[config.mk]
export PLATFORM = asap7
export DESIGN_NAME = axi4_burst_master
export DESIGN_NICKNAME = d
export VERILOG_FILES = /design/src/rtl/axi4_pkg.sv /design/src/rtl/axi4_burst_master.sv
export SDC_FILE = /design/constraint.sdc
export NUM_CORES = 1
export LEC_CHECK = 0
export BUFFER_PORTS_ARGS = -buffer_cell BUFx2_ASAP7_75t_R
export CAP_MARGIN = 10
export CORE_UTILIZATION = 30
export CORNER = TC
export CTS_BUF_LIST = BUFx2_ASAP7_75t_R
export CTS_CLUSTER_DIAMETER = 10
export DETAILED_ROUTE_END_ITERATION = 10
export SYNTH_ARGS = -nofsm -noshare
export SYNTH_HDL_FRONTEND = slang
export SYNTH_SLANG_ARGS = --single-unit
[constraint.sdc]
# times in ps, capacitances in fF
create_clock -name clk_i -period 380 [get_ports clk_i]
set_input_delay 76 -clock clk_i [delete_from_list [all_inputs] [get_ports clk_i]]
set_output_delay 76 -clock clk_i [all_outputs]
set_load 0.5 [all_outputs]
[src/rtl/axi4_pkg.sv]
// Shared AXI4 constants and the burst-master FSM state type.
package axi4_pkg;

    localparam logic [1:0] BURST_FIXED = 2'b00;
    localparam logic [1:0] BURST_INCR  = 2'b01;
    localparam logic [1:0] BURST_WRAP  = 2'b10;

    localparam logic [1:0] RESP_OKAY   = 2'b00;
    localparam logic [1:0] RESP_EXOKAY = 2'b01;
    localparam logic [1:0] RESP_SLVERR = 2'b10;
    localparam logic [1:0] RESP_DECERR = 2'b11;

    typedef enum logic [2:0] {
        ST_IDLE,
        ST_AW,
        ST_W,
        ST_B,
        ST_AR,
        ST_R
    } axi4_mst_state_e;

endpackage

[src/rtl/axi4_burst_master.sv]
// AXI4 initiator: one command becomes one INCR burst, one transaction in flight.
// Write data streams in and read data streams out with zero added beat latency.
module axi4_burst_master
    import axi4_pkg::*;
#(
    parameter int unsigned ADDR_WIDTH = 32,
    parameter int unsigned DATA_WIDTH = 32,
    parameter int unsigned ID_WIDTH   = 4,
    parameter int unsigned MST_ID     = 0
) (
    input  logic                    clk_i,
    input  logic                    rst_i,
    input  logic                    cmd_valid_i,
    output logic                    cmd_ready_o,
    input  logic                    cmd_write_i,
    input  logic [ADDR_WIDTH-1:0]   cmd_addr_i,
    input  logic [7:0]              cmd_len_i,
    input  logic                    wr_valid_i,
    output logic                    wr_ready_o,
    input  logic [DATA_WIDTH-1:0]   wr_data_i,
    input  logic [DATA_WIDTH/8-1:0] wr_strb_i,
    output logic                    rd_valid_o,
    input  logic                    rd_ready_i,
    output logic [DATA_WIDTH-1:0]   rd_data_o,
    output logic                    rd_last_o,
    output logic                    done_o,
    output logic [1:0]              resp_o,
    output logic [ID_WIDTH-1:0]     awid_o,
    output logic [ADDR_WIDTH-1:0]   awaddr_o,
    output logic [7:0]              awlen_o,
    output logic [2:0]              awsize_o,
    output logic [1:0]              awburst_o,
    output logic                    awvalid_o,
    input  logic                    awready_i,
    output logic [DATA_WIDTH-1:0]   wdata_o,
    output logic [DATA_WIDTH/8-1:0] wstrb_o,
    output logic                    wlast_o,
    output logic                    wvalid_o,
    input  logic                    wready_i,
    input  logic [ID_WIDTH-1:0]     bid_i,
    input  logic [1:0]              bresp_i,
    input  logic                    bvalid_i,
    output logic                    bready_o,
    output logic [ID_WIDTH-1:0]     arid_o,
    output logic [ADDR_WIDTH-1:0]   araddr_o,
    output logic [7:0]              arlen_o,
    output logic [2:0]              arsize_o,
    output logic [1:0]              arburst_o,
    output logic                    arvalid_o,
    input  logic                    arready_i,
    input  logic [ID_WIDTH-1:0]     rid_i,
    input  logic [DATA_WIDTH-1:0]   rdata_i,
    input  logic [1:0]              rresp_i,
    input  logic                    rlast_i,
    input  logic                    rvalid_i,
    output logic                    rready_o
);

    localparam int unsigned STRB_WIDTH = DATA_WIDTH / 8;
    localparam int unsigned SIZE       = $clog2(STRB_WIDTH);
    localparam logic [ADDR_WIDTH-1:0] ALIGN_MASK = ~ADDR_WIDTH'(STRB_WIDTH - 1);

    axi4_mst_state_e       state_q, state_d;
    logic [ADDR_WIDTH-1:0] addr_q, addr_d;
    logic [7:0]            len_q, len_d;
    logic [7:0]            cnt_q, cnt_d;
    logic                  awvalid_q, awvalid_d;
    logic                  arvalid_q, arvalid_d;
    logic                  done_q, done_d;
    logic [1:0]            resp_q, resp_d;
    logic                  w_hs, r_hs, cnt_at_len;
    logic                  unused_ids;

    // Last byte of the burst, computed in 14 bits, must stay inside the 4 KB page.
    function automatic logic crosses_4k(input logic [11:0] addr, input logic [7:0] len);
        logic [13:0] last_byte;
        last_byte = 14'(addr) + ((14'(len) + 14'd1) << SIZE) - 14'd1;
        return last_byte > 14'hFFF;
    endfunction

    assign unused_ids = ^{bid_i, rid_i};

    assign cnt_at_len = (cnt_q == len_q);
    assign w_hs       = (state_q == ST_W) && wr_valid_i && wready_i;
    assign r_hs       = (state_q == ST_R) && rvalid_i && rd_ready_i;

    assign cmd_ready_o = (state_q == ST_IDLE) && !rst_i;
    assign done_o      = done_q;
    assign resp_o      = resp_q;

    assign awid_o    = ID_WIDTH'(MST_ID);
    assign awaddr_o  = addr_q;
    assign awlen_o   = len_q;
    assign awsize_o  = 3'(SIZE);
    assign awburst_o = BURST_INCR;
    assign awvalid_o = awvalid_q;

    assign arid_o    = ID_WIDTH'(MST_ID);
    assign araddr_o  = addr_q;
    assign arlen_o   = len_q;
    assign arsize_o  = 3'(SIZE);
    assign arburst_o = BURST_INCR;
    assign arvalid_o = arvalid_q;

    assign wvalid_o   = (state_q == ST_W) && wr_valid_i;
    assign wr_ready_o = (state_q == ST_W) && wready_i;
    assign wdata_o    = wr_data_i;
    assign wstrb_o    = wr_strb_i;
    assign wlast_o    = (state_q == ST_W) && cnt_at_len;

    assign bready_o = (state_q == ST_B);

    assign rd_valid_o = (state_q == ST_R) && rvalid_i;
    assign rready_o   = (state_q == ST_R) && rd_ready_i;
    assign rd_data_o  = rdata_i;
    assign rd_last_o  = rlast_i;

    always_ff @(posedge clk_i or posedge rst_i) begin
        if (rst_i) begin
            state_q   <= ST_IDLE;
            addr_q    <= '0;
            len_q     <= '0;
            cnt_q     <= '0;
            awvalid_q <= 1'b0;
            arvalid_q <= 1'b0;
            done_q    <= 1'b0;
            resp_q    <= RESP_OKAY;
        end else begin
            state_q   <= state_d;
            addr_q    <= addr_d;
            len_q     <= len_d;
            cnt_q     <= cnt_d;
            awvalid_q <= awvalid_d;
            arvalid_q <= arvalid_d;
            done_q    <= done_d;
            resp_q    <= resp_d;
        end
    end

    always_comb begin
        state_d   = state_q;
        addr_d    = addr_q;
        len_d     = len_q;
        cnt_d     = cnt_q;
        awvalid_d = awvalid_q;
        arvalid_d = arvalid_q;
        done_d    = 1'b0;
        resp_d    = resp_q;

        unique case (state_q)
            ST_IDLE: begin
                if (cmd_valid_i) begin
                    addr_d = cmd_addr_i & ALIGN_MASK;
                    len_d  = cmd_len_i;
                    cnt_d  = '0;
                    if (crosses_4k(cmd_addr_i[11:0], cmd_len_i)) begin
                        resp_d = RESP_SLVERR;
                        done_d = 1'b1;
                    end else begin
                        resp_d = RESP_OKAY;
                        if (cmd_write_i) begin
                            awvalid_d = 1'b1;
                            state_d   = ST_AW;
                        end else begin
                            arvalid_d = 1'b1;
                            state_d   = ST_AR;
                        end
                    end
                end
            end
            ST_AW: begin
                if (awready_i) begin
                    awvalid_d = 1'b0;
                    state_d   = ST_W;
                end
            end
            ST_W: begin
                if (w_hs) begin
                    cnt_d = cnt_q + 8'd1;
                    if (cnt_at_len) state_d = ST_B;
                end
            end
            ST_B: begin
                if (bvalid_i) begin
                    resp_d  = bresp_i;
                    done_d  = 1'b1;
                    state_d = ST_IDLE;
                end
            end
            ST_AR: begin
                if (arready_i) begin
                    arvalid_d = 1'b0;
                    state_d   = ST_R;
                end
            end
            ST_R: begin
                // First error response is sticky; a misplaced rlast overrides it.
                if (r_hs) begin
                    cnt_d = cnt_q + 8'd1;
                    if (resp_q == RESP_OKAY && rresp_i != RESP_OKAY) resp_d = rresp_i;
                    if (rlast_i != cnt_at_len) resp_d = RESP_SLVERR;
                    if (rlast_i) begin
                        done_d  = 1'b1;
                        state_d = ST_IDLE;
                    end
                end
            end
            default: state_d = ST_IDLE;
        endcase
    end

endmodule

Word level (Yosys, flattened, before mapping)
Index checks and enable logic that the tools add are counted.

operators by class
  $lt $le $gt $ge = 1
  reductions and logical operators = 23
  add/sub/neg operators = 4
  muxes and demuxes = 38
  equality and inequality tests = 19

operators by type and width
  operator                                                          number
  2-to-1 mux 3 bit                                                  10
  2-to-1 mux 8 bit                                                  3
  case mux 8 bit (3 select lines)                                   1
  inequality test 2 bit (second input constant)                     11
  case mux 3 bit (6 select lines)                                   1
  AND reduction 5 bit                                               3
  greater-than comparator 14 x 12 -> 1 bit (second input constant)  1
  subtractor 13 x 1 -> 14 bit (second input constant)               1
  adder 12 x 11 -> 13 bit                                           1
  2-to-1 mux 1 bit                                                  13
  2-to-1 mux 2 bit                                                  6
  adder 8 x 1 -> 9 bit (second input constant)                      1
  logical AND 1 bit                                                 9
  AND reduction 9 bit                                               1
  adder 8 x 1 -> 8 bit (second input constant)                      1
  equality test 8 bit                                               1
  equality test 3 x 2 -> 1 bit (second input constant)              2
  equality test 3 bit (second input constant)                       2
  case mux 2 bit (3 select lines)                                   1
  nonzero test 2 bit                                                3
  nonzero test 3 bit                                                2
  case mux 1 bit (2 select lines)                                   2
  AND reduction 4 bit                                               1
  equality test 3 x 1 -> 1 bit (second input constant)              1
  other kinds (7)                                                   7

word-level totals
  bits of input ports = 132
  register bits = 54
  word-level logic and storage cells = 93
  output and inout bits = 179

Depth between registers and ports, before layout
Gate-level depths: netlist (run 1).

  word-level depth = 7
  depth in mapped cells = 10
  mapped depth without buffers = 8

Worst setup path after synthesis (run 1)
No wires, ideal clock.

  path kind = in2reg
  start point = in cmd_len_i[1]
  end point = reg state_q[2]
  cell stages on the path = 10
  buffers on the path = 2
  data required time = 361.0 ps
  setup time = 19.0 ps
  setup slack = 9.4 ps
  arrival time = 351.6 ps
  path through = BUFx6f > AND5x2 > BUFx6f > OA211x2 > OR3x1 > OR4x1 > OR3x1 > OA211x2 > NAND2x1 > AO22x2

on the way
  word-level cells in the longest chain between the ends = 6

ends and longest elaborated chain
  item                                      line                      RTL
  from (decl)                               axi4_burst_master.sv:17   input logic [7:0] cmd_len_i,
  adder 8 x 1 -> 9 bit                      axi4_burst_master.sv:77   last_byte = 14'(addr) + ((14'(len) + 14'd1) << SIZE) - 14'd1;
  adder 12 x 11 -> 13 bit                   axi4_burst_master.sv:77
  subtractor 13 x 1 -> 14 bit               axi4_burst_master.sv:77
  greater-than comparator 14 x 12 -> 1 bit  axi4_burst_master.sv:78   return last_byte > 14'hFFF;
  inequality test 2 bit (no source line)    n/a
  AND reduction 9 bit (no source line)      n/a
  to (signal assigned)                      axi4_burst_master.sv:129  state_q <= state_d;
  to (decl)                                 axi4_burst_master.sv:63   axi4_mst_state_e state_q, state_d;

Every way passes these cells.
A chain may end at the register's enable or synchronous reset.

Worst setup path after layout (run 1)
  start point = reg state_q[0]
  end point = out rd_valid_o

on the way
  word-level cells in the longest chain between the ends = 2

ends and longest elaborated chain
  item                 line                      RTL
  equality test 3 bit  axi4_burst_master.sv:113  assign rd_valid_o = (state_q == ST_R) && rvalid_i;
  logical AND 1 bit    axi4_burst_master.sv:113
  to (decl)            axi4_burst_master.sv:22   output logic rd_valid_o,

Every way passes these cells.

==> run summary, run 1 <==
outcome: finished, final reports clean
yosys warns: 1
headroom to the max-slew limit: 0.484
ys async rst share: 1.00
LEAKAGE: 0.0492 uW
vias in the first global route: 4480
Die Y-Extent: 16.4 microns
logic gate share of total power: 0.628
Max clock buf depth: 2
Final min period: 358 ps
Seq/Total Area, Yosys: 0.331
maximum VDD drop: 0.00298 V
Power Internal: 649 uW
Clock Latency Late Sink: 63 ps
critical path launch point type: register
Placer Congestion: 0.528
Worst Hold Depth: 2
RR Endpoint: resp_o[1]
placed cells: 723
Final #Nets: 758
worst r2r path cells: 8
r2r setup slk: 43 ps
drt first pass iters: 4
CTS sink count: 54
Crit Path Max Fanout: 6
P_sw: 394 uW
fmax: 2.80 GHz
DR iter-0 viols: 124
largest net degree at the start of global routing: 55
Slew Viols, Final: 0
CTS H-tree depth: 2
most frequent cells in the layout: BUFx2 (150), INVx1 (67), AO21x1 (60)
CTS tree: done
CTS Buf Count: 5
number of setup violations in the final report: 0
die area: 267 sq um
WHS: 23.1 ps
DR vias: 4646
worst hold path type: in2reg
cell area power density: 14900 nW/um^2
# DRC: 0
gr ovfl total: 0
CP Capture Type: primary output
Post-DP HPWL: 1.15 mm
Final Util: 0.350
Hold EP: araddr_o[16]
port buffer count: 144
worst-margin pin slew: 165 ps
Clock Skews: 5.36 ps
Seq cells post-synth: 54
startpoint of the worst hold path: cmd_addr_i[16]
Fillers: 1066
DR WL/cell: 2.03 microns
Tot GR Track Use: 0.0659
post-synth top area cell: DFFASRHQNx1
P&R area growth vs syn: 13.6%
sw frac: 0.378
# Post-CTS Setup Buffers: 0
Post-Layout Inst Area: 70.2 sq um
Clock power frac: 0.074
Final Routed Wirelength: 1.48 mm
placed instance area: 69.6 sq um
clock root buffer: BUFx2
Syn Inst Count: 528
hold violation count in the final report: 0
final period utilization: 0.941
Core ar.: 201 sq um
via-per-instance ratio: 6.36
Distinct cells, synth: 37
r2r startpoint: cnt_q[6]
Post-Syn Area: 61.8 sq um
diodes inserted: 0
top_reg_cell synth: DFFASRHQNx1
share of post-route cells with drive strength above 1: 0.455
Clock Pin Slew Worst Setup and Hold Paths: 53 ps
number of max-cap violations: 0
Seq pwr share: 0.298
starting density of the core: 0.308
Req. time, crit path: 304 ps
RSZ-0062 raised after global routing: no
I/O pin count: 311
row cnt: 52
fin cells: 731
Synth area leaders: DFFASRHQNx1 (33%), BUFx2 (18%), AO21x1 (8.5%)
cts hold-fix bufs: 0
kind of critical path: reg2out
post-route ant nets: 0
most common cell after layout, fill and taps aside: BUFx2
WP data arrival: 282 ps
global-route wire length before repair: 2.23 mm
Die X: 16.4 microns
mean post-synth cell area: 0.117 sq um
post-CTS sizing: 0
Yosys top cell area share: 0.331
[logic make-up (layout without fill, tap and decap cells)]
group,after synthesis,count (layout),share of synthesized area
other cells,2,76,0.00142
flops,54,54,0.331
simple gates,82,82,0.133
xor+xnor,20,20,0.0519
fa+ha+maj,1,1,0.00212
buf+inv,222,247,0.233
compound gates,147,147,0.247
[state kept, by name, indices dropped and copies added, names as in the netlist]
register / cells
araddr_o: 30
arlen_o: 8
arvalid_o: 1
awvalid_o: 1
cnt_q: 8
done_o: 1
resp_o: 2
state_q: 3
[metal layers]
metal | routed length, microns | global-route usage | share of wire | vias to the layer above
M5 | 126 | 0.0326 | 0.085 | 40
M3 | 684 | 0.126 | 0.46 | 268
M2 | 536 | 0.137 | 0.36 | 2413
M4 | 121 | 0.0252 | 0.082 | 198
M7 | 0 | 0 | 0 | -
M6 | 12 | 0.00711 | 0.0081 | 0
M1 | - | - | - | 1727
[power by group through the flow]
stage	logic, uW	clock network, uW	registers, uW
2_1_floorplan	525	0	310
3_3_place_gp	660	0	317
3_5_place_dp	661	0	318
4_1_cts	663	80.4	311
5_1_grt	694	84.9	315
6_report	655	77.6	310
[worst max path at each step]
stage,cells after the start,slack [ps],to,startpoint
2_1_floorplan,10,9,state_q[2],cmd_len_i[1]
3_3_place_gp,10,-6,state_q[2],cmd_len_i[1]
3_5_place_dp,10,-7,state_q[2],cmd_len_i[1]
4_1_cts,5,18,rd_valid_o,state_q[0]
5_1_grt,5,7,rd_valid_o,state_q[0]
6_report,5,22,rd_valid_o,state_q[0]
[critical path: stages, from the launching register on]
cell	delay, ps
DFFASRHQNx1	85
INVx1	30
AND3x1	34
BUFx3	27
AND2x2	23
BUFx2	17
[per-stage QoR]
step	setup WS (ps)	setup TNS [ps]	total power, uW
2_1_floorplan	9.38	0	835
3_3_place_gp	-5.74	-17.5	977
3_5_place_dp	-7.40	-24.6	979
4_1_cts	18.3	0	1050
5_1_grt	6.63	0	1090
6_report	22.3	0	1040
[layout make-up]
cell class              instances  area (sq um)  area share
clock buffers                   6         0.437     0.00623
clock inverters                 2         0.160     0.00228
inverters                      68          2.99      0.0426
multi-input cells             250          26.8       0.382
flip-flops and latches         54          20.5       0.291
well taps                     104          3.03      0.0432
tie cells                      76          3.32      0.0473
repair buffers                171          13.0       0.185
[cell usage after synthesis, types with 7 or more instances]
library cell / instances
AND3x1: 15
OA211x2: 9
OA21x2: 50
AO21x1: 60
BUFx2: 151
INVx1: 68
OR3x1: 14
XNOR2x2: 16
AND4x1: 7
DFFASRHQNx1: 54
NAND2x1: 11
OAI21x1: 8
AND2x2: 12
No activity file was read; power rests on OpenSTA's default activity.
==> run 2: changes to the inputs <==
Settings changed: BUFFER_PORTS_ARGS -buffer_cell BUFx2_ASAP7_75t_R to unset, DONT_BUFFER_PORTS set to 1.
==> run 2 against run 1 <==
Sequential power barely moved. Count of clock-buffer cells in the layout did not move. Cell count fell by 22%. Fmax down 1.3%. Worst hold slack worse by 14 ps. Combinational power shrank 24%. Cell area decreased by 17%.
==> run summary, run 2 (synthesis gave the netlist of run 1 again) <==
outcome: finished, final reports clean
critical path launch point type: register
Post-DP HPWL: 1.06 mm (-7.6%)
kind of critical path: reg2out
largest net degree at the start of global routing: 55 (unchanged)
DR iter-0 viols: 81 (-35%)
row cnt: 52 (unchanged)
global-route wire length before repair: 1.99 mm (-11%)
P&R area growth vs syn: -5.80%
# DRC: 0 (unchanged)
CP bufs+invs: 1 (-2)
CP top delay family: flip-flops
# Post-CTS Setup Buffers: 0 (unchanged)
number of setup violations in the final report: 0 (unchanged)
I/O pin count: 311 (unchanged)
die area: 267 sq um (unchanged)
WHS: 9.42 ps (-13.6 ps)
Die X: 16.4 microns (unchanged)
Tot GR Track Use: 0.0601 (-0.00578)
Clock Pin Slew Worst Setup and Hold Paths: 50 ps (-3 ps)
CTS tree: done
M2 WL: 434 microns (-19%)
dpl ws: 11.1 ps (+18.5 ps)
CP Capture Type: primary output
CP max-delay cell: DFFASRHQNx1
max reg flops: 30 (unchanged)
Final #Nets: 598 (-21%)
routed wl M4: 193 microns (+60%)
vias in the first global route: 3664 (-18%)
most common cell after layout, fill and taps aside: INVx1
Placer Congestion: 0.535 (+1.3%)
worst setup path endpoint: rd_valid_o
r2r setup slk: 24 ps (-18 ps)
number of max-cap violations: 0 (unchanged)
RR Endpoint: cnt_q[3]
Req. time, crit path: 304 ps (about the same)
Crit Path Max Fanout: 10 (+4)
post-route ant nets: 0 (unchanged)
final period utilization: 0.954 (+0.0128)
Clock Latency Late Sink: 62 ps (about the same)
crit path from: state_q[0]
WP data arrival: 287 ps (+5 ps)
routed wl M3: 615 microns (-10%)
Clock Skews: 7.52 ps (+2.16 ps)
LEAKAGE: 0.0365 uW (-26%)
CTS Buf Count: 5 (unchanged)
Core ar.: 201 sq um (unchanged)
footprint of the multi-input gates: 26.8 sq um (unchanged)
DR vias: 4033 (-13%)
hold violation count in the final report: 0 (unchanged)
clock root buffer: BUFx2
CTS H-tree depth: 2 (unchanged)
setup ws final: 17.4 ps (-4.87 ps)
headroom to the max-slew limit: 0.688 (+0.204)
Die Y-Extent: 16.4 microns (unchanged)
r2r startpoint: state_q[0]
port buffer count: 0 (-100%)
cell area power density: 15200 nW/um^2 (+2.2%)
share of post-route cells with drive strength above 1: 0.268 (-0.187)
RSZ-0062 raised after global routing: no
Fillers: 950 (-11%)
CP cell instances: INVx1 > AND3x1 > AND2x2
worst-margin pin slew: 100 ps (-65.3 ps)
drt first pass iters: 4 (unchanged)
diodes inserted: 0 (unchanged)
CP peak stage delay: 100 ps (+14 ps)
worst r2r path cells: 7 (-1)
worst hold path type: in2reg
CTS sink count: 54 (unchanged)
most frequent cells in the layout: INVx1 (67), AO21x1 (60), TIEHIx1 (58)
via-per-instance ratio: 7.06 (+11%)
Slew Viols, Final: 0 (unchanged)
maximum VDD drop: 0.00221 V (-26%)
starting density of the core: 0.308 (unchanged)
fmax: 2.76 GHz (-1.3%)
Max clock buf depth: 2 (unchanged)
Final Routed Wirelength: 1.37 mm (-7.4%)
Final min period: 363 ps (+4.87 ps)
gr ovfl total: 0 (unchanged)
DR WL/cell: 2.40 microns (+19%)
TNS Setup: 0 ps (unchanged)
cts hold-fix bufs: 0 (unchanged)
post-CTS sizing: 0 (unchanged)
FF/Latch Area: 20.5 sq um (unchanged)
Crit. path cell count: 3 (-2)
run 2: cell count changes in the layout (fill, tap and decap cells not counted):
| cell | delta |
|---|---|
| INVx3 | -1 |
| INVx4 | -1 |
| BUFx3 | -15 |
| BUFx2 | -144 |
| BUFx6f | -1 |
| INVx2 | +2 |
run 2: report_power, final:
group / internal (uW) / switching (uW) / leakage [uW]
Combinational: 244 / 254 / 0.0263
Clock: 17.5 / 54.7 / 0.000512
Sequential: 274 / 38.2 / 0.00970
Total: 536 / 347 / 0.0365
run 2: worst min path at each step:
| stage | startpoint | cells after the start | to | slack, ps |
|---|---|---|---|---|
| CTS | cmd_addr_i[22] | 1 | araddr_o[22] | 6 |
| global placement | arvalid_o | 1 | arvalid_o | 58 |
| floorplan | arvalid_o | 1 | arvalid_o | 56 |
| finish | cmd_addr_i[19] | 1 | araddr_o[19] | 9 |
| detailed placement | arvalid_o | 1 | arvalid_o | 60 |
| global route | cmd_addr_i[10] | 1 | araddr_o[10] | 0.5 |
run 2: final cells by class:
class / count / area share
clock buffer: 6 / 0.00751
clock inverter: 2 / 0.00200
inverter: 68 / 0.0513
multi-input combinational: 250 / 0.461
sequential: 54 / 0.352
tap: 104 / 0.0521
tie: 76 / 0.0571
timing repair buffer: 11 / 0.0175
run 2: routing by layer:
layer  GRT usage  part of all wire  vias up
M3         0.116              0.45      318
M5        0.0262             0.083       50
M6       0.00734            0.0095        0
M7             0                 0        -
M4        0.0400              0.14      207
M1             -                 -     1407
M2         0.111              0.32     2051
run 2: metrics by stage:
| step | cells | instance area (sq um) | utilization | total power (uW) |
|---|---|---|---|---|
| after floorplan | 602 | 65.1 | - | 835 |
| after global placement | 563 | 57.7 | 0.287 | 816 |
| after detailed placement | 563 | 57.7 | 0.287 | 821 |
| after CTS | 571 | 58.2 | 0.290 | 891 |
| after global routing | 571 | 58.2 | 0.290 | 924 |
| final | 571 | 58.2 | 0.290 | 883 |
==> run 3: changes to the inputs <==
Settings changed: PLACE_DENSITY set to 0.46.
==> run 3 against run 2 <==
First-iteration DRC count down 23%. Clock skew down 1.3 ps. Fmax up 0.21%. Sequential cell count unchanged. Routed wire length up 1.2%. Sequential share of layout area up 0.12 points. Cell count down 0.53%.
==> run summary, run 3 (synthesis gave the netlist of run 1 again) <==
CTS tree: done
Placer Congestion: 0.553 (+3.4%)
worst hold path type: in2reg
TNS Setup: 0 ps (unchanged)
LEAKAGE: 0.0363 uW (-0.62%)
Final Util: 0.289 (-0.00102)
Worst Hold Depth: 1 (unchanged)
Seq pwr share: 0.358 (+0.004)
Clock Pin Slew Worst Setup and Hold Paths: 50 ps (about the same)
cell area power density: 15100 nW/um^2 (-0.77%)
# Post-CTS Setup Buffers: 0 (unchanged)
share of post-route cells with drive strength above 1: 0.263 (-0.00473)
Die Y-Extent: 16.4 microns (unchanged)
gr ovfl total: 0 (unchanged)
diodes inserted: 0 (unchanged)
Post-DP HPWL: 1.03 mm (-2.9%)
CTS Buf Count: 5 (unchanged)
worst r2r path cells: 8 (+1)
starting density of the core: 0.308 (unchanged)
startpoint of the worst hold path: cmd_addr_i[5]
WHS: 9.88 ps (+0.462 ps)
Clock power frac: 0.081 (about the same)
Final min period: 362 ps (-0.767 ps)
# DRC: 0 (unchanged)
DR vias: 4027 (-0.15%)
most frequent cells in the layout: INVx1 (67), AO21x1 (60), TIEHIx1 (58)
worst-margin pin slew: 167 ps (+66.9 ps)
Core ar.: 201 sq um (unchanged)
CP cell instances: BUFx3 > AND3x1 > BUFx5 > AND2x2
cts hold-fix bufs: 0 (unchanged)
number of max-cap violations: 0 (unchanged)
Tot GR Track Use: 0.0603 (+0.000199)
Power Internal: 533 uW (-0.57%)
DR WL/cell: 2.44 microns (+1.7%)
r2r setup slk: 39 ps (+15 ps)
fmax: 2.76 GHz (+0.21%)
die area: 267 sq um (unchanged)
number of setup violations in the final report: 0 (unchanged)
Final #Nets: 596 (-0.33%)
CP max-delay cell: DFFASRHQNx1
drt first pass iters: 3 (-1)
clock root buffer: BUFx2
port buffer count: 0 (unchanged)
critical path launch point type: register
most common cell after layout, fill and taps aside: INVx1
row cnt: 52 (unchanged)
P&R area growth vs syn: -6.13%
RR Endpoint: resp_o[1]
RSZ-0062 raised after global routing: no
sw frac: 0.390 (-0.00333)
Hold EP: araddr_o[5]
DR iter-0 viols: 62 (-23%)
hold violation count in the final report: 0 (unchanged)
vias in the first global route: 3672 (+0.22%)
Die X: 16.4 microns (unchanged)
CTS H-tree depth: 2 (unchanged)
WP data arrival: 286 ps (about the same)
CP peak stage delay: 68 ps (-31 ps)
P_sw: 340 uW (-2.0%)
post-CTS sizing: 1 (+1)
headroom to the max-slew limit: 0.478 (-0.209)
Final Routed Wirelength: 1.39 mm (+1.2%)
largest net degree at the start of global routing: 55 (unchanged)
r2r startpoint: cnt_q[6]
Req. time, crit path: 304 ps (about the same)
Max clock buf depth: 2 (unchanged)
CP Capture Type: primary output
maximum VDD drop: 0.00342 V (+55%)
via-per-instance ratio: 7.09 (+0.38%)
I/O pin count: 311 (unchanged)
Crit Path Max Fanout: 41 (+31)
Clock Skews: 6.18 ps (-1.34 ps)
Slew Viols, Final: 0 (unchanged)
Clock Latency Late Sink: 61 ps (about the same)
CTS sink count: 54 (unchanged)
post-route ant nets: 0 (unchanged)
max reg flops: 30 (unchanged)
logic gate share of total power: 0.560 (-0.004)
kind of critical path: reg2out
final period utilization: 0.952 (-0.00202)
global-route wire length before repair: 2.02 mm (+1.4%)
outcome: finished, final reports clean
[run 3: how the worst max path moves through the flow]
stage	slack, ps	startpoint	endpoint	cells past startpoint
finish	18	state_q[2]	cmd_ready_o	4
global route	2	state_q[2]	cmd_ready_o	4
CTS	2	state_q[2]	cmd_ready_o	4
detailed placement	9	cmd_len_i[4]	state_q[2]	9
global placement	10	cmd_len_i[4]	state_q[2]	9
floorplan	9	cmd_len_i[1]	state_q[2]	10
[run 3: worst max-delay path: cells and delay by family (launching register included)]
| kind | cells | cell delay [ps] |
|---|---|---|
| flip-flops | 1 | 68 |
| buffers and inverters | 2 | 81 |
| AND/OR/NAND/NOR | 2 | 69 |
[run 3: final cells by class]
| cell class | instances | area, sq um |
|---|---|---|
| clock buffer | 5 | 0.365 |
| clock inverter | 2 | 0.131 |
| fill | 944 | 143 |
| inverter | 68 | 2.99 |
| multi-input combinational | 250 | 26.8 |
| sequential | 54 | 20.5 |
| tap | 104 | 3.03 |
| tie | 76 | 3.32 |
| timing repair buffer | 9 | 0.875 |
[run 3: metal layers]
layer	GRT usage	part of all wire	up-vias	wire (microns)
M3	0.111	0.43	284	597
M1	-	-	1402	-
M2	0.124	0.36	2116	495
M7	0	0	-	0
M6	0.00332	0.0029	0	4
M5	0.0245	0.076	30	106
M4	0.0365	0.13	195	184
[run 3: power groups by stage]
| stage | Combinational [uW] | Sequential [uW] | Clock, uW |
|---|---|---|---|
| 5_1_grt | 522 | 318 | 78.7 |
| 4_1_cts | 494 | 313 | 75.1 |
| 3_5_place_dp | 492 | 320 | 0 |
| 2_1_floorplan | 525 | 310 | 0 |
| 6_report | 490 | 313 | 71.0 |
| 3_3_place_gp | 490 | 320 | 0 |
[run 3: metrics by stage]
stage               area (sq um)  cells  setup WS (ps)  power, uW
global route                58.0    568           1.96        919
finish                      58.0    568           18.2        874
floorplan                   65.1    602           9.38        835
global placement            57.5    561           10.4        810
detailed placement          57.5    561           8.77        812
CTS                         58.0    568           2.50        883
